File: config.mk
export PLATFORM = asap7
export DESIGN_NAME = dt_proj_mac
export DESIGN_NICKNAME = d
export VERILOG_FILES = /design/src/rtl/dt_proj_mac_pkg.sv /design/src/rtl/q_round_sat.sv /design/src/rtl/dt_proj_mac.sv
export SDC_FILE = /design/constraint.sdc
export NUM_CORES = 1
export LEC_CHECK = 0
export ABC_AREA = 0
export BUFFER_PORTS_ARGS = -buffer_cell BUFx2_ASAP7_75t_R
export CORE_ASPECT_RATIO = 0.9
export CORE_MARGIN = 1.2
export CORE_UTILIZATION = 35
export CORNER = BC
export CTS_BUF_LIST = BUFx4_ASAP7_75t_R BUFx8_ASAP7_75t_R
export CTS_CLUSTER_SIZE = 25
export DETAILED_ROUTE_END_ITERATION = 6
export HOLD_SLACK_MARGIN = 8.0
export SLEW_MARGIN = 0
export SYNTH_ARGS = -nofsm -noshare
export SYNTH_HDL_FRONTEND = slang
export SYNTH_SLANG_ARGS = --single-unit
File: constraint.sdc
# times in ps, capacitances in fF
create_clock -name clk -period 1700 [get_ports clk]
set_clock_uncertainty 20 [all_clocks]
set_input_delay 85 -clock clk [delete_from_list [all_inputs] [get_ports clk]]
set_output_delay 85 -clock clk [all_outputs]
set_load 2 [all_outputs]
File: src/rtl/dt_proj_mac_pkg.sv
// rtl/dt_proj_mac_pkg.sv - shared Q3.12 datapath constants for the delta projection and softplus stages
package dt_proj_mac_pkg;

  localparam int DATA_WIDTH = 16;
  localparam int FRAC_BITS  = 12;
  localparam int DT_RANK    = 4;

  // Q3.12 saturation limits shared with the softplus unit
  localparam int SAT_MAX    = 32767;
  localparam int SAT_MIN    = -32768;

endpackage

File: src/rtl/q_round_sat.sv
// rtl/q_round_sat.sv - combinational round-half-up, arithmetic shift and saturate to the Q3.12 range
module q_round_sat #(
  parameter int IN_WIDTH  = 40,
  parameter int OUT_WIDTH = 16,
  parameter int FRAC      = 12
) (
  input  logic signed [IN_WIDTH-1:0]  val,
  output logic signed [OUT_WIDTH-1:0] q
);
  import dt_proj_mac_pkg::*;

  localparam logic signed [IN_WIDTH-1:0] HALF = IN_WIDTH'(64'sd1 <<< (FRAC - 1));
  localparam logic signed [IN_WIDTH-1:0] HI   = IN_WIDTH'(SAT_MAX);
  localparam logic signed [IN_WIDTH-1:0] LO   = IN_WIDTH'(SAT_MIN);

  logic signed [IN_WIDTH-1:0] rnd;
  logic signed [IN_WIDTH-1:0] shr;

  always_comb begin
    rnd = val + HALF;
    shr = rnd >>> FRAC;
    if (shr > HI) begin
      q = OUT_WIDTH'(SAT_MAX);
    end else if (shr < LO) begin
      q = OUT_WIDTH'(SAT_MIN);
    end else begin
      q = shr[OUT_WIDTH-1:0];
    end
  end

endmodule

File: src/rtl/dt_proj_mac.sv
// rtl/dt_proj_mac.sv - streaming x_dt.w dot product plus bias, producing one saturated Q3.12 delta per transaction
module dt_proj_mac #(
  parameter int DATA_WIDTH = dt_proj_mac_pkg::DATA_WIDTH,
  parameter int FRAC_BITS  = dt_proj_mac_pkg::FRAC_BITS,
  parameter int DT_RANK    = dt_proj_mac_pkg::DT_RANK,
  parameter int ACC_WIDTH  = 40
) (
  input  logic                  clk,
  input  logic                  rst_n,
  input  logic                  start,
  input  logic [DATA_WIDTH-1:0] bias_in,
  input  logic                  in_valid,
  output logic                  in_ready,
  input  logic [DATA_WIDTH-1:0] x_in,
  input  logic [DATA_WIDTH-1:0] w_in,
  output logic                  out_valid,
  input  logic                  out_ready,
  output logic [DATA_WIDTH-1:0] out_data,
  output logic                  busy
);
  import dt_proj_mac_pkg::*;

  localparam int CNT_W = $clog2(DT_RANK) + 1;
  localparam logic [CNT_W-1:0] LAST = CNT_W'(DT_RANK - 1);

  typedef enum logic [1:0] {IDLE, ACC, FIN, OUT} state_t;

  state_t                        state;
  state_t                        state_d;
  logic signed [ACC_WIDTH-1:0]   acc;
  logic signed [ACC_WIDTH-1:0]   fin_sum;
  logic [CNT_W-1:0]              cnt;
  logic [DATA_WIDTH-1:0]         bias_reg;
  logic signed [2*DATA_WIDTH-1:0] prod;
  logic signed [DATA_WIDTH-1:0]  res;
  logic                          beat;

  assign in_ready = (state == ACC);
  assign beat     = in_valid && in_ready;
  assign prod     = $signed(x_in) * $signed(w_in);
  // Bias is aligned to the Q6.24 product scale before rounding back to Q3.12
  assign fin_sum  = acc + (ACC_WIDTH'($signed(bias_reg)) <<< FRAC_BITS);

  q_round_sat #(
    .IN_WIDTH (ACC_WIDTH),
    .OUT_WIDTH(DATA_WIDTH),
    .FRAC     (FRAC_BITS)
  ) u_round_sat (
    .val(fin_sum),
    .q  (res)
  );

  always_comb begin
    state_d = state;
    case (state)
      IDLE: if (start) state_d = ACC;
      ACC:  if (beat && (cnt == LAST)) state_d = FIN;
      FIN:  state_d = OUT;
      OUT:  if (out_ready) state_d = IDLE;
      default: state_d = IDLE;
    endcase
  end

  always_ff @(posedge clk or negedge rst_n) begin
    if (!rst_n) begin
      state <= IDLE;
    end else begin
      state <= state_d;
    end
  end

  always_ff @(posedge clk or negedge rst_n) begin
    if (!rst_n) begin
      acc       <= '0;
      cnt       <= '0;
      bias_reg  <= '0;
      out_data  <= '0;
      out_valid <= 1'b0;
      busy      <= 1'b0;
    end else begin
      out_valid <= (state_d == OUT);
      busy      <= (state_d != IDLE);
      case (state)
        IDLE: begin
          if (start) begin
            bias_reg <= bias_in;
            acc      <= '0;
            cnt      <= '0;
          end
        end
        ACC: begin
          if (beat) begin
            acc <= acc + ACC_WIDTH'(prod);
            cnt <= cnt + CNT_W'(1);
          end
        end
        FIN:     out_data <= res;
        default: ;
      endcase
    end
  end

endmodule

==> impl_metrics.py, run 1 <==
metrics = {
    "outcome": {
        "outcome": "complete, no violations",
    },
    "detailed_routing": {
        "wl_per_cell_um": 2.04,
        "viasPerCell": 6.80,
        "route.detailed.drc": 0,
        "wl_m2_mm": 2.18,
        "final_antenna_net_count": 0,
        "m3_length_mm": 2.27,
        "dr.pass1.iters": 4,
        "drt_wl_total_mm": 5.01,
        "wl_m4_um": 462,
        "vias": 16649,
        "first_iter_violations": 384,
    },
    "finish": {
        "drive_above_1_share": 0.328,
        "diodes": 0,
        "syn2layout_area_growth_pct": 3.48,
        "largest_reg_flops": 40,
        "fillers": 3515,
        "nets": 2563,
    },
    "clock_network": {
        "cts_max_level": 3,
        "clock_latency_ps": 43,
        "clk_pin_slew_ps": 14,
        "cts-root-buf": "BUFx8",
        "cts_sinks": 79,
        "cts_buffer_depth": 2,
        "cts_setup_buffers": 0,
        "hold_buffers": 0,
        "cts_resized": 0,
        "cts_tree": "built",
        "cts_made_buffers": 9,
    },
    "timing": {
        "slew_headroom": 0.428,
        "rsz0062_at_grt": "no",
        "fin_crit_sh": 0.494,
        "setup-violations-final": 0,
        "finalWorstSetupSlack_ps": 860,
        "worstMarginPinSlew_ps": 183,
        "hold_viol": 0,
        "max_freq_mhz": 1190,
        "fin_crit_ps": 840,
        "setup_tns_ps": 0,
        "finalMaxSlewViolations": 0,
        "timing.hold.ws_ps": 19.3,
    },
    "min_path": {
        "hold_path_end": "acc[4]$_DFFE_PN0P_",
        "min_from": "acc[4]$_DFFE_PN0P_",
        "hold_path_depth": 1,
        "hold_path.class": "reg -> reg",
    },
    "logic_synthesis": {
        "ys.flop_type": "DFFASRHQNx1",
        "yosys_warnings": 1,
        "synthesis.area_um2": 249,
        "avgSynthCellArea_um2": 0.115,
        "synth_cell_types": 44,
        "netlist.area_leader.share": 0.245,
        "synthAdderAreaFrac": 0.276,
        "ys_async_sr_fraction": 1.00,
        "synth_comb_area_leader": "adder cells",
        "seq_area_frac_synth": 0.120,
        "synthCells": 2167,
        "yosys.area.top_type": "FAx1",
        "ys_top_cells_by_area": "FAx1 24%, DFFASRHQNx1 12%, INVx1 9.4%, XNOR2x2 8.4%, AND2x2 8.4%",
        "synth_xor_area_frac": 0.139,
        "ys_seq_elements": 79,
        "synth-compound-area-share": 0.117,
        "synthSimpleGateAreaFrac": 0.215,
    },
    "critical_path": {
        "path_max_fanout": 22,
        "cp.arrival_ps": 847,
        "crit_type": "in -> reg",
        "r2r_setup_slack_ps": 1091,
        "startpoint_type": "input port",
        "cp.required_ps": 1707,
        "rr_startpoint": "acc[6]$_DFFE_PN0P_",
        "cp-end-kind": "flip-flop",
        "worstReg2RegEnd": "acc[37]$_DFFE_PN0P_",
        "r2r.worst_path.cells": 19,
    },
    "floorplan": {
        "die_w_um": 30.5,
        "coreArea_um2": 704,
        "start_util": 0.353,
        "die_area_um2": 845,
        "rows": 93,
        "ios": 72,
        "die_y_um": 27.7,
    },
    "global_routing": {
        "grt-ovfl-total": 0,
        "grt_max_degree": 42,
        "grt_pass1_wl_mm": 8.26,
        "grt.total_usage": 0.0739,
        "grt_pass1_vias": 15826,
    },
    "placement": {
        "place_hpwl_mm": 4.34,
        "routabilityCongestion": 0.569,
        "dp_slack_ps": 816,
        "place.port_buffers": 71,
    },
    "flow_run": {
        "cap_violations": 0,
    },
}
[routing by layer]
metal	up-vias	GRT usage	share of wire
M4	59	0.0123	0.092
M2	9842	0.203	0.44
M7	-	0	0
M1	5851	-	-
M5	0	0.0112	0.018
M3	897	0.136	0.45
M6	0	0	0
[cell families after synthesis]
| family | Yosys count |
|---|---|
| fa+ha+maj | 357 |
| xor+xnor | 215 |
| buf+inv | 654 |
| compound gates | 264 |
| simple gates | 597 |
| other cells | 1 |
| flops | 79 |
[metrics by stage]
step	area [um2]	utilization	instances
2_1_floorplan	252	-	2245
3_3_place_gp	255	0.362	2434
3_5_place_dp	255	0.362	2434
4_1_cts	257	0.366	2450
5_1_grt	257	0.366	2450
6_report	257	0.366	2450
[Yosys cell counts (6+ instances only)]
cell type	instances
AOI21x1	20
MAJx2	59
OAI22x1	17
OA211x2	12
OR3x1	28
AO21x1	78
FAx1	298
OR5x1	6
XOR2x2	77
BUFx3	6
NOR2x1	90
OAI21x1	34
NAND2x1	98
OA21x2	60
AND3x1	47
OR4x1	8
BUFx2	103
AND4x1	17
XNOR2x2	130
AO32x1	23
BUFx6f	7
XNOR2x1	8
OR2x2	49
INVx1	536
DFFASRHQNx1	79
AND2x2	238
[placed cells by master (no fill, tap or decap), types with 4 or more instances in the layout]
| cell | n |
|---|---|
| OR4x1 | 8 |
| OAI21x1 | 34 |
| DFFASRHQNx1 | 79 |
| OR3x1 | 28 |
| XNOR2x2 | 130 |
| BUFx8 | 9 |
| OR5x1 | 6 |
| FAx1 | 298 |
| TIEHIx1 | 79 |
| OA211x2 | 12 |
| AO32x1 | 23 |
| NAND2x1 | 98 |
| NOR2x1 | 90 |
| AO22x1 | 5 |
| INVx5 | 4 |
| OAI22x1 | 17 |
| INVx1 | 536 |
| OA21x2 | 60 |
| AND4x1 | 17 |
| AND3x1 | 47 |
| MAJx2 | 59 |
| BUFx2 | 71 |
| AND2x2 | 238 |
| NOR3x1 | 4 |
| NAND3x1 | 4 |
| AO21x1 | 78 |
| AND5x1 | 4 |
| OR2x2 | 49 |
| XNOR2x1 | 8 |
| XOR2x2 | 77 |
| AOI21x1 | 20 |
[layout make-up]
cell class,count,area [um2],share of cell area
timing repair buffer,74,5.44,0.0211
inverter,536,23.4,0.0911
sequential,79,29.9,0.116
tie,79,3.46,0.0134
clock buffer,9,1.57,0.00612
multi-input combinational,1433,186,0.722
clock inverter,7,0.860,0.00334
tap,233,6.79,0.0264
[worst max-delay path, cell delays in order]
cell     delay [ps]
BUFx2            39
XNOR2x2          33
XNOR2x2          25
AND2x2           27
OA21x2           20
AO21x1           15
AND2x2           32
FAx1            138
FAx1             79
FAx1             43
INVx1            16
FAx1             61
XOR2x2           41
AND2x2           18
INVx1             9
OA21x2           20
MAJx2            21
MAJx2            20
INVx1             8
AO31x2           19
AO21x1           21
XNOR2x2          24
AO32x1           17
[worst max path at each step]
stage            start                  end  cells past startpoint
6_report       w_in[1]  acc[37]$_DFFE_PN0P_                     23
5_1_grt        w_in[1]  acc[37]$_DFFE_PN0P_                     23
4_1_cts        w_in[1]  acc[37]$_DFFE_PN0P_                     23
3_5_place_dp   w_in[1]  acc[37]$_DFFE_PN0P_                     23
3_3_place_gp   w_in[1]  acc[37]$_DFFE_PN0P_                     23
2_1_floorplan  w_in[2]  acc[37]$_DFFE_PN0P_                     24
Power of run 1 is left out: the tool's default activity adds up to more than one toggle a clock period on the data nets, which glitch-free logic cannot reach.
==> run 2: changes to the inputs <==
--- a/config.mk
+++ b/config.mk
@@ -5,7 +5,7 @@
 export SDC_FILE = /design/constraint.sdc
 export NUM_CORES = 1
 export LEC_CHECK = 0
-export ABC_AREA = 0
+export ABC_AREA = 1
 export BUFFER_PORTS_ARGS = -buffer_cell BUFx2_ASAP7_75t_R
 export CORE_ASPECT_RATIO = 0.9
 export CORE_MARGIN = 1.2
==> constraint.sdc (replaced) <==
# times in ps, capacitances in fF
create_clock -name clk -period 870 [get_ports clk]
set_clock_uncertainty 20 [all_clocks]
set_input_delay 43.5 -clock clk [delete_from_list [all_inputs] [get_ports clk]]
set_output_delay 43.5 -clock clk [all_outputs]
set_load 2 [all_outputs]
==> impl_metrics.py, run 2 <==
metrics = {
    "critical_path": {
        "r2r_setup_slack_ps": 343,
        "crit_chain": "BUFx2 > XOR2x2 > AND2x2 > NOR2x1 > OA21x2 > AO21x1 > FAx1 > FAx1 > FAx1 > INVx1 > FAx1 > XOR2x2 > AND3x1 > AND2x2 > AND2x2 > INVx1 > OR3x1 > OAI21x1 > OAI21x1 > OAI21x1",
        "crit_type": "in -> reg",
        "cpMostUsedCell": "FAx1",
        "cp.arrival_ps": 766,
        "cpMaxStageDelayCell": "FAx1",
        "critPathMaxStageDelay_ps": 158,
        "cp-end-kind": "flip-flop",
        "startpoint_type": "input port",
        "cp.required_ps": 878,
        "path_max_fanout": 17,
    },
    "floorplan": {
        "rows": 93,
        "ios": 72,
        "die_y_um": 27.9,
        "die_w_um": 30.8,
        "coreArea_um2": 711,
        "start_util": 0.356,
        "die_area_um2": 859,
    },
    "finish": {
        "mostFrequentLayoutCells": "633 x INVx1, 298 x FAx1, 274 x AND2x2, 172 x XOR2x2, 163 x NOR2x1",
        "drive_above_1_share": 0.273,
        "register_area_um2": 29.9,
        "final_common_cell": "INVx1",
        "syn2layout_area_growth_pct": 5.83,
        "largest_reg_flops": 40,
        "nets": 2775,
        "multiInputGateArea_um2": 189,
        "fillers": 3588,
        "diodes": 0,
        "instances_no_fill": 2662,
    },
    "placement": {
        "routabilityCongestion": 0.584,
        "dpl.cell_count": 2610,
        "place_hpwl_mm": 4.53,
        "place.port_buffers": 71,
    },
    "clock_network": {
        "clk_pin_slew_ps": 13,
        "clock_latency_ps": 44,
        "cts_buffer_depth": 2,
        "cts_resized": 0,
        "cts_max_level": 3,
        "cts_made_buffers": 9,
        "cts_tree": "built",
        "cts-root-buf": "BUFx8",
        "cts_sinks": 79,
    },
    "detailed_routing": {
        "dr.pass1.iters": 4,
        "wl_m2_mm": 2.24,
        "m3_length_mm": 2.23,
        "route.detailed.drc": 0,
        "vias": 16937,
        "wl_m4_um": 512,
        "first_iter_violations": 491,
        "final_antenna_net_count": 0,
        "wl_per_cell_um": 1.90,
        "viasPerCell": 6.36,
        "top_layer": "M5",
        "drt_wl_total_mm": 5.06,
    },
    "logic_synthesis": {
        "ys_seq_elements": 79,
        "avgSynthCellArea_um2": 0.110,
        "yosys_warnings": 1,
        "yosys.area.top_type": "FAx1",
        "netlist.area_leader.share": 0.240,
        "ys.flop_type": "DFFASRHQNx1",
        "synth.most_common_cell": "INVx1",
        "synth_cell_types": 42,
        "synth_common_cells": "633 x INVx1, 298 x FAx1, 274 x AND2x2",
        "synthCells": 2299,
        "seq_area_frac_synth": 0.118,
        "ys_top_cells_by_area": "FAx1 24%, DFFASRHQNx1 12%, INVx1 11%, XOR2x2 11%, AND2x2 9.5%",
        "synthesis.area_um2": 253,
        "ys_async_sr_fraction": 1.00,
    },
    "global_routing": {
        "grt_pass1_vias": 16320,
        "grt_max_degree": 54,
        "grt.total_usage": 0.0742,
        "grt_pass1_wl_mm": 8.38,
        "grt-ovfl-total": 0,
    },
    "timing": {
        "fin_crit_sh": 0.870,
        "finalMaxSlewViolations": 0,
        "slew_headroom": 0.474,
        "rsz0062_at_grt": "no",
        "hold_viol": 0,
        "max_freq_mhz": 1320,
        "setup-violations-final": 0,
        "setup_tns_ps": 0,
        "fin_crit_ps": 757,
        "worstMarginPinSlew_ps": 168,
    },
    "min_path": {
        "hold_path.class": "in -> async",
    },
    "outcome": {
        "outcome": "complete, no violations",
    },
    "flow_run": {
        "cap_violations": 0,
    },
}
run 2: cell types whose count changed in the layout (fill, tap and decap cells not counted), sizes merged, moves of 39 or more:
cell	change
INV	+100
MAJ	-49
NAND2	+67
XOR2	+97
XNOR2	-116
BUF	+40
AND2	+39
OAI21	+42
NOR2	+76
run 2: logic make-up (layout without fill, tap and decap cells):
family                     after synthesis  after routing  synth area share
AOI/OAI and AO/OA                      310            310             0.131
and+or+nand+nor                        692            692             0.246
DFF                                     79             79             0.118
buffers and inverters                  713            765             0.134
other                                    1             79          0.000173
xor gates and xnor gates               196            196             0.124
adders and majority gates              308            308             0.245
run 2: area by class of cell:
| class | count | share of cell area |
|---|---|---|
| clock buffer | 10 | 0.00653 |
| clock inverter | 6 | 0.00196 |
| inverter | 636 | 0.104 |
| multi-input combinational | 1506 | 0.706 |
| sequential | 79 | 0.112 |
| tap | 233 | 0.0254 |
| tie | 79 | 0.0129 |
| timing repair buffer | 113 | 0.0311 |
run 2: metrics by stage:
stage          area [um2]  utilization  setup slack (ps)  hold slack [ps]
2_1_floorplan         257            -               156             6.60
6_report              268        0.377               113             10.9
4_1_cts               268        0.377               114             9.52
3_3_place_gp          263        0.370              81.6             20.8
5_1_grt               268        0.377              85.7             9.87
3_5_place_dp          263        0.370              68.8             21.7
run 2: layer usage:
metal | track usage | vias up
M7 | 0 | -
M5 | 0.0107 | 0
M1 | - | 6225
M6 | 0 | 0
M3 | 0.133 | 917
M4 | 0.0187 | 58
M2 | 0.203 | 9737
run 2: worst max-delay path, delay by kind of cell:
kind                     cells  cell delay, ps
adder cells (fa/ha/maj)      4             351
AO/OA/AOI/OAI                5             114
AND/OR/NAND/NOR              6             104
XOR/XNOR                     2              80
buffers and inverters        3              57
run 2: worst paths after layout:
kind,from,endpoint,cells past startpoint
max,w_in[2],acc[39]$_DFFE_PN0P_,20
min,rst_n,bias_reg[5]$_DFFE_PN0P_,3
max reg2reg,acc[30]$_DFFE_PN0P_,acc[36]$_DFFE_PN0P_,19
min reg2reg,out_data[15]$_DFFE_PN0P_,out_data[15]$_DFFE_PN0P_,1
max in group asynchronous,rst_n,cnt[2]$_DFFE_PN0P_,4
min in group clk,out_ready,state[1]$_DFF_PN0_,4
run 2: timing repair:
item                                   in CTS  in global routing
endpoints found under the hold margin      44                  0
setup buffers                               0                  0
hold buffers                               36                  0
Power of run 2 is left out for the same reason.
==> run 3: changes to the inputs <==
--- a/config.mk
+++ b/config.mk
@@ -15,6 +15,7 @@
 export CTS_CLUSTER_SIZE = 25
 export DETAILED_ROUTE_END_ITERATION = 6
 export HOLD_SLACK_MARGIN = 8.0
+export RECOVER_POWER = 100
 export SLEW_MARGIN = 0
 export SYNTH_ARGS = -nofsm -noshare
 export SYNTH_HDL_FRONTEND = slang
==> impl_metrics.py, run 3 (same netlist as run 2, synthesis figures left out) <==
metrics = {
    "finish": {
        "syn2layout_area_growth_pct": 5.80,
        "final_core_util": 0.377,
        "diodes": 0,
        "drive_above_1_share": 0.272,
        "nets": 2775,
        "largest_reg_flops": 40,
        "mostFrequentLayoutCells": "633 x INVx1, 298 x FAx1, 274 x AND2x2, 172 x XOR2x2, 163 x NOR2x1",
        "final_common_cell": "INVx1",
    },
    "detailed_routing": {
        "viasPerCell": 6.36,
        "route.detailed.drc": 0,
        "wl_m4_um": 512,
        "final_antenna_net_count": 0,
        "wl_per_cell_um": 1.90,
        "drt_wl_total_mm": 5.06,
        "vias": 16935,
        "dr.pass1.iters": 4,
        "first_iter_violations": 491,
        "m3_length_mm": 2.23,
        "wl_m2_mm": 2.24,
    },
    "global_routing": {
        "grt.total_usage": 0.0742,
        "grt_pass1_vias": 16320,
        "grt-ovfl-total": 0,
        "grt_max_degree": 54,
        "grt_pass1_wl_mm": 8.38,
    },
    "floorplan": {
        "ios": 72,
        "die_area_um2": 859,
        "rows": 93,
        "die_w_um": 30.8,
        "die_y_um": 27.9,
        "coreArea_um2": 711,
        "start_util": 0.356,
    },
    "clock_network": {
        "cts_sinks": 79,
        "clk_pin_slew_ps": 13,
        "cts_max_level": 3,
        "clock_latency_ps": 44,
        "cts_tree": "built",
        "cts_buffer_depth": 2,
        "cts_setup_buffers": 0,
        "cts-root-buf": "BUFx8",
        "cts_made_buffers": 9,
    },
    "timing": {
        "max_freq_mhz": 1320,
        "worstMarginPinSlew_ps": 200,
        "setup-violations-final": 0,
        "rsz0062_at_grt": "no",
        "timing.hold.ws_ps": 10.8,
        "slew_headroom": 0.376,
        "setup_tns_ps": 0,
        "fin_crit_sh": 0.871,
        "finalMaxSlewViolations": 0,
        "fin_crit_ps": 758,
        "hold_viol": 0,
    },
    "critical_path": {
        "cp_top_family": "adder cells",
        "cp-end-kind": "flip-flop",
        "cp.arrival_ps": 766,
        "critPathMaxStageDelay_ps": 158,
        "startpoint_type": "input port",
        "path_max_fanout": 17,
        "path_buf_inv": 3,
        "cp.required_ps": 878,
        "crit_chain": "BUFx2 > XOR2x2 > AND2x2 > NOR2x1 > OA21x2 > AO21x1 > FAx1 > FAx1 > FAx1 > INVx1 > FAx1 > XOR2x2 > AND3x1 > AND2x2 > AND2x2 > INVx1 > OR3x1 > OAI21x1 > OAI21x1 > OAI21x1",
        "crit_type": "in -> reg",
        "cpMostUsedCell": "FAx1",
        "cpMaxStageDelayCell": "FAx1",
    },
    "flow_run": {
        "cap_violations": 0,
    },
    "placement": {
        "place.port_buffers": 71,
        "routabilityCongestion": 0.584,
        "place_hpwl_mm": 4.53,
    },
    "min_path": {
        "hold_path.class": "in -> async",
    },
    "outcome": {
        "outcome": "complete, no violations",
    },
}
==> run 3: per-stage QoR <==
stage	std cells	setup WS, ps	cell area [um2]
final	2662	112	268
after global routing	2662	84.9	268
after CTS	2662	114	268
after detailed placement	2610	68.8	263
after global placement	2610	81.6	263
after floorplan	2377	156	257
==> run 3: timing repair <==
item,CTS,global route
hold buffers,36,0
endpoints found under the hold margin,44,0
resized for setup,0,0
==> run 3: layout make-up <==
cell class                 instances  area [um2]
clock buffer                      10        1.75
clock inverter                     6       0.525
fill                            3589         443
inverter                         636        27.9
multi-input combinational       1506         189
sequential                        79        29.9
tap                              233        6.79
tie                               79        3.46
timing repair buffer             113        8.28
==> run 3: worst reg2reg max path: stages (launching register included) <==
cell	delay (ps)
DFFASRHQNx1	50
INVx1	25
XOR2x2	35
FAx1	50
FAx1	58
FAx1	42
INVx1	17
FAx1	51
NOR2x1	19
INVx1	13
AND3x1	18
INVx1	7
OA21x2	16
INVx1	9
AO21x1	17
AO21x1	16
AOI21x1	11
OAI21x1	11
AND2x2	19
OAI22x1	8
==> run 3: final timing paths <==
path	start	depth (start not counted)	slack [ps]	to
hold / removal	rst_n	3	11	bias_reg[5]$_DFFE_PN0P_
min in group clk	out_ready	4	14	state[1]$_DFF_PN0_
setup reg to reg	acc[30]$_DFFE_PN0P_	19	343	acc[36]$_DFFE_PN0P_
hold reg to reg	out_data[15]$_DFFE_PN0P_	1	22	out_data[15]$_DFFE_PN0P_
max in group asynchronous	rst_n	4	712	cnt[2]$_DFFE_PN0P_
setup / recovery	w_in[2]	20	112	acc[39]$_DFFE_PN0P_
==> run 3: routing by layer <==
metal	track usage	share of wire
M7	0	0
M6	0	0
M5	0.0107	0.015
M4	0.0187	0.10
M3	0.133	0.44
M2	0.203	0.44
Power of run 3 is left out for the same reason.
